$ cat config.mk
export PLATFORM = asap7
export DESIGN_NAME = adder_bist
export DESIGN_NICKNAME = d
export VERILOG_FILES = /design/src/rtl/adder_bist_pkg.sv /design/src/rtl/adder_bist_ref.sv /design/src/rtl/adder_bist.sv
export SDC_FILE = /design/constraint.sdc
export NUM_CORES = 1
export LEC_CHECK = 0
export BUFFER_PORTS_ARGS = -buffer_cell BUFx2_ASAP7_75t_R
export CORE_UTILIZATION = 58
export CORNER = BC
export CTS_BUF_LIST = BUFx2_ASAP7_75t_R
export CTS_CLUSTER_SIZE = 30
export DETAILED_ROUTE_END_ITERATION = 12
export PLACE_DENSITY = 0.94
export SYNTH_ARGS = -nofsm -noshare
export SYNTH_HDL_FRONTEND = slang
export SYNTH_SLANG_ARGS = --single-unit
$ cat constraint.sdc
# times in ps, capacitances in fF
create_clock -name clk -period 310 [get_ports clk]
set_clock_uncertainty 20 [all_clocks]
set_input_delay 46.5 -clock clk [delete_from_list [all_inputs] [get_ports clk]]
set_output_delay 46.5 -clock clk [all_outputs]
set_load 1 [all_outputs]
$ cat src/rtl/adder_bist_pkg.sv
// rtl/adder_bist_pkg.sv - shared types and width helpers for the adder self-test sequencer
package adder_bist_pkg;

    typedef enum logic [1:0] {
        IDLE,
        APPLY,
        CHECK,
        DONE
    } state_t;

    function automatic int idx_width(input int w);
        return 2 * w;
    endfunction

    function automatic int num_vectors(input int w);
        return 1 << (2 * w);
    endfunction

    // One extra bit so that a run where every vector fails still fits.
    function automatic int cnt_width(input int w);
        return 2 * w + 1;
    endfunction

    localparam int BIST_WIDTH = 4;
    localparam int BIST_IDX_W = idx_width(BIST_WIDTH);
    localparam int BIST_N     = num_vectors(BIST_WIDTH);
    localparam int BIST_CNT_W = cnt_width(BIST_WIDTH);

endpackage

$ cat src/rtl/adder_bist_ref.sv
// rtl/adder_bist_ref.sv - combinational golden model of a WIDTH-bit adder
module adder_bist_ref #(
    parameter int WIDTH = 4
) (
    input  logic [WIDTH-1:0] a,
    input  logic [WIDTH-1:0] b,
    output logic [WIDTH-1:0] sum,
    output logic             carry,
    output logic             overflow
);

    logic [WIDTH:0] sum_ext;

    assign sum_ext  = {1'b0, a} + {1'b0, b};
    assign sum      = sum_ext[WIDTH-1:0];
    assign carry    = sum_ext[WIDTH];
    // Signed overflow: like-signed operands producing a result of the other sign.
    assign overflow = (a[WIDTH-1] == b[WIDTH-1]) && (sum_ext[WIDTH-1] != a[WIDTH-1]);

endmodule

$ cat src/rtl/adder_bist.sv
// rtl/adder_bist.sv - exhaustive self-test sequencer for a WIDTH-bit adder
import adder_bist_pkg::*;

module adder_bist #(
    parameter int WIDTH  = BIST_WIDTH,
    parameter int SETTLE = 3
) (
    input  logic                  clk,
    input  logic                  reset,
    input  logic                  start,
    output logic [WIDTH-1:0]      dut_a,
    output logic [WIDTH-1:0]      dut_b,
    input  logic [WIDTH-1:0]      dut_sum,
    input  logic                  dut_carry,
    input  logic                  dut_overflow,
    output logic                  busy,
    output logic                  done,
    output logic                  pass,
    output logic [2*WIDTH:0]      err_count,
    output logic [WIDTH-1:0]      fail_a,
    output logic [WIDTH-1:0]      fail_b,
    output logic [WIDTH+1:0]      fail_got
);

    localparam int IDX_W = idx_width(WIDTH);
    localparam int CNT_W = cnt_width(WIDTH);
    localparam int SET_W = (SETTLE > 1) ? $clog2(SETTLE) : 1;

    state_t            state;
    logic [IDX_W-1:0]  idx;
    logic [SET_W-1:0]  settle_cnt;

    logic [WIDTH-1:0]  exp_sum;
    logic              exp_carry;
    logic              exp_overflow;
    logic [WIDTH+1:0]  got;
    logic              mismatch;

    assign dut_a = idx[IDX_W-1:WIDTH];
    assign dut_b = idx[WIDTH-1:0];

    adder_bist_ref #(.WIDTH(WIDTH)) u_ref (
        .a        (dut_a),
        .b        (dut_b),
        .sum      (exp_sum),
        .carry    (exp_carry),
        .overflow (exp_overflow)
    );

    assign got      = {dut_carry, dut_overflow, dut_sum};
    assign mismatch = got != {exp_carry, exp_overflow, exp_sum};

    always_ff @(posedge clk) begin
        if (reset) begin
            state      <= IDLE;
            idx        <= '0;
            settle_cnt <= '0;
            busy       <= 1'b0;
            done       <= 1'b0;
            pass       <= 1'b0;
            err_count  <= '0;
            fail_a     <= '0;
            fail_b     <= '0;
            fail_got   <= '0;
        end else begin
            case (state)
                IDLE, DONE: begin
                    if (start) begin
                        state      <= APPLY;
                        idx        <= '0;
                        settle_cnt <= '0;
                        busy       <= 1'b1;
                        done       <= 1'b0;
                        pass       <= 1'b0;
                        err_count  <= '0;
                        fail_a     <= '0;
                        fail_b     <= '0;
                        fail_got   <= '0;
                    end
                end
                APPLY: begin
                    if (settle_cnt == SET_W'(SETTLE - 1)) begin
                        state      <= CHECK;
                        settle_cnt <= '0;
                    end else begin
                        settle_cnt <= settle_cnt + 1'b1;
                    end
                end
                CHECK: begin
                    if (mismatch) begin
                        err_count <= err_count + 1'b1;
                        // A zero count means no earlier failure in this run.
                        if (err_count == '0) begin
                            fail_a   <= dut_a;
                            fail_b   <= dut_b;
                            fail_got <= got;
                        end
                    end
                    if (idx == {IDX_W{1'b1}}) begin
                        state <= DONE;
                        busy  <= 1'b0;
                        done  <= 1'b1;
                        pass  <= (err_count == CNT_W'(0)) && !mismatch;
                    end else begin
                        state <= APPLY;
                        idx   <= idx + 1'b1;
                    end
                end
                default: state <= IDLE;
            endcase
        end
    end

endmodule
==> results.tsv, run 1 <==
stage	metric	value	unit
outcome	status	finished clean	
yosys	yosys-top-cells-area	DFFHQNx1 37%, INVx1 6.2%, AO32x1 5.8%	
yosys	synth_area_leader_cell	DFFHQNx1	
cells_and_area	fillers	269	
setup_path	reg2reg_depth	9	
cts	cts.clk_slew.worst_paths	27	ps
timing	finalHoldViolations	0	
timing	finalCriticalPeriod	287	ps
global_route	gr-usage-all-layers	8.46	%
timing	slew_violations	0	
setup_path	cp-start-kind	flip-flop	
setup_path	regToRegSetupSlack	23	ps
floorplan	rows	26	
power	vdd_drop_max	1.88	mV
placement	port_buffers	42	
timing	setup_tns	0	ps
cts	clock_path_buffers	2	
min_path	hp-class	input pin to flip-flop	
global_route	grt_pass1_wl	943	um
global_route	grt_pass1_vias	2217	
yosys	yosys_warnings	1	
placement	gp_congestion	0.522	
setup_path	arrival	299	ps
min_path	min_from	reset	
cts	cts.sinks	38	
yosys	synth.avg_cell_area	0.123	um2
yosys	synth_top_area_share	36.6	%
setup_path	r2r_end	fail_a[0]	
routing	drc_errors	0	
timing	fmax	3490	MHz
floorplan	core	50.4	um2
cells_and_area	seq_area	11.1	um2
min_path	min_to	fail_a[1]	
routing	drtIter0Drc	37	
timing	tightest_slew	88.9	ps
floorplan	num_io_pins	43	
cts	ctsHoldBuffers	0	
timing	slew_headroom	72.2	%
global_route	grt_max_degree	20	
floorplan	start_util	60.1	%
yosys	synthesis.instances	246	
timing	timing.final.ws_setup	23.3	ps
floorplan	fp.dieH	9.23	um
power	leakagePower	22.4	nW
setup_path	path_class	flip-flop to flip-flop	
setup_path	required	322	ps
cts	cts_tree	done	
yosys	syn_area	30.3	um2
cells_and_area	antenna_cells	0	
cts	cts_buffers	5	
setup_path	critPathMaxFanout	17	
floorplan	fp.dieW	9.23	um
placement	hpwl	433	um
timing	setup_viol	0	
cts	cts-root-buf	BUFx2	
placement	pre_cts_ws	25.7	ps
cells_and_area	area_growth	14.3	%
power	p_per_area	9880	nW/um2
setup_path	cp-end-kind	flip-flop	
routing	drt_wl_total	574	um
yosys	ys_types	36	
yosys	ys_seq_area_share	36.6	%
routing	wl_per_cell	1.69	um
yosys	synth_nets	256	
cells_and_area	finalNetCount	297	
cts	cts.repair.resized	0	
global_route	overflow	0	
cts	htreeDepth	2	
run	drv_cap	0	
routing	first_pass_iters	3	
yosys	ys_seq_elements	38	
routing	final_antenna_net_count	0	
setup_path	rr_startpoint	idx[1]	
routing	num_vias	2297	
cells_and_area	multi_input_area	16.0	um2
min_path	whs_path_depth	2	
routing	avgViaCountPerCell	6.76	
timing	rsz0062_at_grt	false	
floorplan	die-area	85.1	um2
cts	clk_latency	40	ps
cells_and_area	drive_above_1_share	38.5	%
cts	cts_setup_buffers	0	
timing	fin_crit_sh	92.5	%
timing	holdWs	7.72	ps
## stage by stage
step / power, mW / instance area [um2] / utilization (%) / std cells
2_1_floorplan: 0.251 / 30.3 / - / 246
3_3_place_gp: 0.257 / 34.1 / 67.6 / 332
3_5_place_dp: 0.257 / 34.1 / 67.6 / 332
4_1_cts: 0.342 / 34.6 / 68.7 / 340
5_1_grt: 0.349 / 34.6 / 68.7 / 340
6_report: 0.342 / 34.6 / 68.7 / 340
## state kept, by name (all words and copies together), names as in the netlist
name        cells
err_count       9
settle_cnt      2
fail_got        6
state           2
busy            1
done            1
fail_b          4
fail_a          4
idx             8
pass            1
## how the worst max path moves through the flow
stage,start,endpoint,slack [ps]
after CTS,idx[1],fail_a[0],26
final,idx[1],fail_a[0],23
after detailed placement,idx[1],fail_b[1],26
after global routing,idx[1],fail_a[0],16
after floorplan,idx[1],fail_a[0],14
after global placement,idx[1],err_count[8],29
## routing by layer
metal / GRT usage, % / routed length [um] / up-vias
M1: - / - / 921
M5: 2.63 / 19 / 0
M6: 0 / 0 / 0
M3: 18.3 / 299 / 156
M4: 3.23 / 52 / 29
M2: 16.8 / 203 / 1191
M7: 0 / 0 / -
## critical path, cell delays in order (launching register included)
cell      delay (ps)
DFFHQNx1          43
INVx1             16
FAx1              22
XNOR2x2           26
XNOR2x2           24
OR4x1             25
AOI211x1          23
AO21x2            35
AO32x1            26
AND2x2            15
## cell families after synthesis
logic type               synth area share, %
flip-flops                              36.6
adder cells (fa/ha/maj)                 1.11
XOR/XNOR                                5.30
buffers and inverters                   10.4
AO/OA/AOI/OAI                           22.2
AND/OR/NAND/NOR                         24.4
## layout by cell type, fill, tap and decap left out, drive strengths merged, types with 2 or more instances in the layout
master   n
OR4      5
OAI21    6
AND2    19
NAND2   11
OR3     14
AOI21    6
NOR2     7
AND4     4
BUF     53
OA22     3
AO32    15
OA21     7
DFFHQN  38
OA211    4
INV     46
OR5      2
AND3    12
AO21    13
OR2      4
XNOR2   10
## cell type report
cell class / instances / share of cell area [%]
inverter: 44 / 5.60
clock inverter: 2 / 0.337
clock buffer: 6 / 1.26
tap: 52 / 4.38
sequential: 38 / 32.0
timing repair buffer: 47 / 10.1
multi-input combinational: 151 / 46.3
## synth_stat cells
cell type and number:
OAI22x1 1, AO32x1 15, NAND2x2 1, OR4x1 4
INVx1 43, AOI211x1 1, AND3x1 12, OR3x2 1
INVx2 1, AO21x1 11, AO21x2 2, OA222x2 1
AOI21x1 6, BUFx3 4, OR3x1 13, AND5x1 1
AND4x1 4, OAI21x1 6, OA211x2 4, OR2x2 4
AO33x2 1, DFFHQNx1 38, BUFx2 6, OA22x2 3
OA21x2 7, OR4x2 1, NOR3x1 1, AND2x2 19
NAND2x1 10, NOR2x1 7, BUFx6f 3, FAx1 1
OR5x1 2, XNOR2x2 10, MAJx2 1, AO221x1 1
## report_power, final
group / internal, mW / leakage (nW) / switching (mW) / total (mW)
combinational: 0.0249 / 15.8 / 0.0325 / 0.0574
clock: 0.0281 / 0.326 / 0.0640 / 0.0921
sequential: 0.189 / 6.25 / 0.00375 / 0.193
total: 0.242 / 22.4 / 0.100 / 0.342
No activity file was read; power rests on OpenSTA's default activity.
==> inputs of run 2 (changes only) <==
Settings changed: GPL_TIMING_DRIVEN set to 0, MAX_ROUTING_LAYER set to M5.
==> run 2 against run 1 <==
  * Via count rose by 1.6%
  * Power grew 1.8%
  * Critical path type unchanged
  * Setup slack got worse by 15 ps
  * Largest cell class unchanged
==> results.tsv, run 2 (synthesized netlist as in run 1, its figures left out) <==
stage	metric	value	unit
routing	drc_errors	0	
cells_and_area	drive_above_1_share	41.3	%
timing	fin_crit_sh	97.3	%
cts	ctsHoldBuffers	0	
routing	wl_per_cell	1.70	um
setup_path	path_class	flip-flop to flip-flop	
floorplan	rows	26	
cells_and_area	mostFrequentLayoutCells	53 x BUFx2, 43 x INVx1, 36 x DFFHQNx1, 19 x AND2x2, 15 x AO32x1	
outcome	status	finished clean	
cells_and_area	antenna_cells	0	
setup_path	path_cells	BUFx3 -> NOR2x1 -> FAx1 -> XNOR2x2 -> XNOR2x2 -> OR4x1 -> AOI211x1 -> BUFx3 -> AO21x2 -> BUFx6f -> AO21x1 -> AO33x2	
cells_and_area	largest_reg_flops	9	
global_route	grt_pass1_wl	963	um
setup_path	crit_slowest_cell	DFFHQNx1	
routing	num_vias	2334	
cells_and_area	final_util	70.7	%
timing	finalCriticalPeriod	302	ps
setup_path	crit_path_max_incr_delay	39	ps
timing	holdWs	12.4	ps
placement	gp_congestion	0.568	
cts	cts-root-buf	BUFx2	
timing	slew_headroom	81.2	%
timing	fmax	3320	MHz
routing	first_pass_iters	4	
cts	clk_latency	40	ps
min_path	min_to	fail_got[0]	
setup_path	critPathMaxFanout	10	
cts	clock_path_buffers	2	
setup_path	rr_startpoint	idx[4]	
min_path	hp-class	input pin to flip-flop	
floorplan	die-area	85.1	um2
setup_path	required	322	ps
setup_path	reg2reg_depth	12	
timing	tightest_slew	60.1	ps
setup_path	arrival	313	ps
global_route	grt_max_degree	13	
routing	drtIter0Drc	38	
floorplan	core	50.4	um2
cts	cts.sinks	38	
setup_path	r2r_end	err_count[8]	
placement	place.detailed.instances	340	
min_path	min_from	dut_sum[0]	
setup_path	regToRegSetupSlack	8	ps
cts	htreeDepth	2	
timing	rsz0062_at_grt	false	
run	drv_cap	0	
cts	cts_tree	done	
min_path	whs_path_depth	3	
routing	avgViaCountPerCell	6.67	
global_route	gr-usage-all-layers	11.4	%
routing	drt_wl_total	595	um
global_route	grt_pass1_vias	2219	
setup_path	cp-start-kind	flip-flop	
routing	final_antenna_net_count	0	
power	vdd_drop_max	2.19	mV
placement	port_buffers	42	
cts	cts_buffers	5	
placement	hpwl	454	um
timing	finalHoldViolations	0	
timing	setup_viol	0	
cells_and_area	area_growth	17.7	%
floorplan	fp.dieW	9.23	um
power	leakagePower	23.7	nW
cells_and_area	largestRegisters	err_count x9, idx x8, fail_got x6	
cells_and_area	finalNetCount	307	
floorplan	fp.dieH	9.23	um
floorplan	start_util	60.1	%
timing	slew_violations	0	
cells_and_area	final_cells	350	
cells_and_area	final_common_cell	BUFx2	
setup_path	cp-end-kind	flip-flop	
floorplan	num_io_pins	43	
cts	cts.clk_slew.worst_paths	28	ps
global_route	overflow	0	
cells_and_area	top_register	err_count	
power	p_per_area	9780	nW/um2
run 2: changes by cell type in the layout (fill, tap and decap cells not counted):
cell      delta
BUFx2        +5
INVx4        +1
BUFx3        +1
BUFx6f       +3
DFFHQNx1     -2
DFFHQNx2     +2
run 2: how the worst max path moves through the flow:
stage / startpoint / endpoint / slack, ps / depth (start not counted)
detailed placement: idx[1] / fail_a[0] / -5 / 10
global placement: idx[1] / fail_a[0] / -0.6 / 10
CTS: idx[1] / fail_got[5] / 3 / 10
floorplan: idx[1] / fail_a[0] / 14 / 10
global route: idx[0] / err_count[8] / 2 / 12
finish: idx[4] / err_count[8] / 8 / 12
run 2: area by class of cell:
cell class	instances	area (um2)
well taps	52	1.52
inverters	44	1.94
multi-input cells	151	16.0
plain buffers	13	1.22
flip-flops and latches	38	11.1
clock inverters	3	0.204
repair buffers	44	3.24
clock buffers	5	0.365
fillers	261	14.8
run 2: routing by layer:
layer	track usage, %	wire length (um)	vias to the layer above
M1	-	-	941
M2	18.8	225	1238
M3	18.3	302	128
M4	2.19	47	27
M5	2.93	20	0
M6	-	0	0
M7	-	0	-
run 2: where the power goes:
part | switching [mW] | internal (mW) | total [mW]
Clock | 0.0666 | 0.0262 | 0.0928
Combinational | 0.0347 | 0.0289 | 0.0637
Sequential | 0.00292 | 0.189 | 0.192
run 2: repair_timing:
action	in CTS	in global routing
gates resized for setup	1	1
pin swaps	0	1
setup buffers	0	2
endpoints found under the setup margin	4	5
run 2: critical path, delay by kind of cell (launching register included):
family / cells / cell delay (ps)
simple gates: 2 / 38
xor+xnor: 2 / 50
flops: 1 / 39
buf+inv: 3 / 53
compound gates: 4 / 70
fa+ha+maj: 1 / 19
run 2: metrics by stage:
stage	worst slack (ps)	total power [mW]	TNS [ps]	area [um2]
6_report	8.44	0.349	0	35.6
2_1_floorplan	13.9	0.251	0	30.3
4_1_cts	2.86	0.349	0	35.4
3_3_place_gp	-0.552	0.262	-1.28	34.9
5_1_grt	1.75	0.357	0	35.6
3_5_place_dp	-5.17	0.262	-19.0	34.9
==> inputs of run 3 (changes only) <==
Settings changed: ABC_AREA set to 1, ABC_CLOCK_PERIOD_IN_PS set to 310, CORE_UTILIZATION 58 to 59, PLACE_DENSITY 0.94 to 0.93.
==> run 3 against run 2 <==
  * Flip-flop and latch count is the same
  * Register-to-register slack gained 6 ps
  * Sequential share of layout area down 5.2 points
  * Setup slack better by 5.6 ps
  * Sequential power rose by 7%
  * Die area up 16%
==> results.tsv, run 3 <==
stage	metric	value	unit
outcome	status	finished clean	
floorplan	core	61.7	um2
placement	place.detailed.instances	401	
setup_path	cp-start-kind	flip-flop	
run	drv_cap	0	
setup_path	critPathMaxFanout	10	
global_route	grt_pass1_wl	1110	um
setup_path	rr_startpoint	idx[0]	
global_route	gr-usage-all-layers	11.3	%
routing	wl_m3	361	um
cells_and_area	final_cells	415	
timing	holdWs	6.26	ps
power	vdd_drop_max	3.38	mV
min_path	hp-class	input pin to flip-flop	
setup_path	crit_slowest_cell	DFFHQNx2	
routing	final_antenna_net_count	0	
routing	drtIter0Drc	49	
yosys	synth_area_leader_cell	DFFHQNx1	
min_path	min_from	start	
cells_and_area	largest_reg_flops	9	
setup_path	critPathLaunch	idx[0]	
setup_path	required	318	ps
cts	clock_path_buffers	2	
setup_path	path_class	flip-flop to flip-flop	
routing	m4_length	66	um
cells_and_area	final_util	69.5	%
routing	drt_wl_total	692	um
yosys	yosys-top-cells-area	DFFHQNx1 30%, NAND3x1 8.2%, AOI21x1 8.2%	
routing	avgViaCountPerCell	6.44	
routing	num_vias	2673	
power	intPower	0.283	mW
cells_and_area	final_common_cell	BUFx2	
yosys	synth_ff_type	DFFHQNx1	
cells_and_area	largestRegisters	err_count x9, idx x8, fail_got x6	
timing	fin_crit_sh	95.5	%
timing	setup_viol	0	
floorplan	fp.dieH	9.92	um
cells_and_area	finalNetCount	366	
cells_and_area	area_growth	15.7	%
yosys	async_flop_share	0	%
cells_and_area	antenna_cells	0	
timing	slew_violations	0	
cts	cts.clk_slew.worst_paths	27	ps
timing	fmax	3380	MHz
routing	wl_per_cell	1.67	um
yosys	ys_seq_area_share	29.9	%
setup_path	cp-end-kind	flip-flop	
yosys	synth_nets	312	
routing	first_pass_iters	2	
cts	cts.sinks	38	
yosys	yosys_warnings	1	
yosys	synth_top_area_share	29.9	%
yosys	yosys-top-cells-count	44 x INVx1, 38 x DFFHQNx1, 27 x NOR2x1	
cts	cts-root-buf	BUFx2	
power	p_sw_share	36.6	%
cells_and_area	fillers	306	
power	leakagePower	27.5	nW
global_route	overflow	0	
routing	drc_errors	0	
yosys	synth.avg_cell_area	0.123	um2
cells_and_area	top_register	err_count	
floorplan	die-area	98.5	um2
power	p_switching	0.164	mW
yosys	ys_seq_elements	38	
floorplan	rows	29	
timing	finalCriticalPeriod	296	ps
global_route	grt_max_degree	12	
timing	rsz0062_at_grt	false	
routing	wl_m2	243	um
cells_and_area	mostFrequentLayoutCells	55 x BUFx2, 42 x INVx1, 35 x DFFHQNx1, 27 x NOR2x1, 26 x AOI21x1	
setup_path	crit_path_max_incr_delay	55	ps
placement	gp_congestion	0.538	
floorplan	num_io_pins	43	
placement	port_buffers	41	
power	seqPwrFrac	45.9	%
power	power_frac_comb	33.7	%
cts	htreeDepth	2	
yosys	synthesis.instances	302	
cts	ctsHoldBuffers	0	
timing	finalHoldViolations	0	
setup_path	path_cells	NOR2x2 -> FAx1 -> BUFx3 -> OR2x2 -> AND3x1 -> NAND2x1 -> NOR2x1 -> NAND2x1 -> NOR2x1 -> AOI21x1 -> BUFx6f -> NAND3x1 -> AOI21x1	
floorplan	start_util	60.0	%
cells_and_area	drive_above_1_share	33.3	%
yosys	ys_types	30	
cts	clk_latency	39	ps
cells_and_area	seq_area	11.1	um2
power	pwr-share-clk	20.4	%
timing	slew_headroom	81.6	%
power	p_per_area	10400	nW/um2
floorplan	fp.dieW	9.92	um
placement	hpwl	556	um
yosys	syn_area	37.0	um2
timing	setup_tns	0	ps
cells_and_area	multi_input_area	22.5	um2
cts	cts_tree	done	
global_route	grt_pass1_vias	2511	
cts	cts_buffers	5	
setup_path	arrival	303	ps
timing	tightest_slew	58.8	ps
yosys	yosysMostFrequentCell	INVx1	
## run 3: cell count changes after synthesis, sizes merged, moves of 15 or more
cell,delta
AOI21,+20
OAI21,+15
NAND3,+19
NOR2,+22
## run 3: worst paths after layout
| check | to | slack (ps) | cells after the start |
|---|---|---|---|
| worst min register to register | err_count[2] | 21 | 1 |
| worst min-delay path | done | 6 | 3 |
| worst max register to register | fail_b[2] | 14 | 13 |
| worst max-delay path | fail_b[2] | 14 | 13 |
## run 3: power by group through the flow
| stage | Clock, mW | Combinational (mW) | Sequential (mW) |
|---|---|---|---|
| CTS | 0.0915 | 0.147 | 0.205 |
| global placement | 0 | 0.144 | 0.213 |
| finish | 0.0910 | 0.151 | 0.205 |
| global route | 0.0970 | 0.156 | 0.206 |
| floorplan | 0 | 0.126 | 0.212 |
| detailed placement | 0 | 0.146 | 0.213 |
## run 3: through the flow
stage	area (um2)	power, mW	worst slack [ps]
floorplan	37.0	0.337	14.4
global placement	41.7	0.357	-3.58
detailed placement	41.7	0.359	-7.28
CTS	42.4	0.444	0.726
global route	42.9	0.459	2.25
finish	42.9	0.447	14.0
## run 3: timing repair
item / in CTS / in global routing
setup buffers: 1 / 5
gates resized for setup: 3 / 2
setup endpoints to repair: 20 / 20
pin swaps: 1 / 1
## run 3: layout make-up
cell class              count  share of cell area (%)
flip-flops and latches     38                    25.9
well taps                  58                    3.94
repair buffers             47                    8.19
plain buffers              13                    2.79
clock inverters             2                   0.272
inverters                  50                    5.44
multi-input cells         201                    52.4
clock buffers               6                    1.02
## run 3: cells by family (layout without fill, tap and decap cells)
| kind of cell | after synthesis | count (layout) | synth area share, % |
|---|---|---|---|
| simple gates | 110 | 110 | 31.4 |
| compound gates | 75 | 75 | 22.1 |
| buf+inv | 63 | 118 | 9.45 |
| flops | 38 | 38 | 29.9 |
| xor+xnor | 15 | 15 | 6.57 |
| fa+ha+maj | 1 | 1 | 0.551 |
## run 3: worst max-delay path, delay by kind of cell, from the launching register on
kind / cells / cell delay, ps
AOI/OAI and AO/OA: 2 / 30
adders and majority gates: 1 / 33
buffers and inverters: 2 / 41
DFF: 1 / 55
and+or+nand+nor: 8 / 101
## run 3: metal layers
layer  share of wire, %  up-vias  track usage (%)
M4                  9.5       27             2.48
M3                   52      155             18.4
M5                  3.0        0             2.33
M2                   35     1409             18.7
M6                    0        0                -
M7                    0        -                -
M1                    -     1082                -
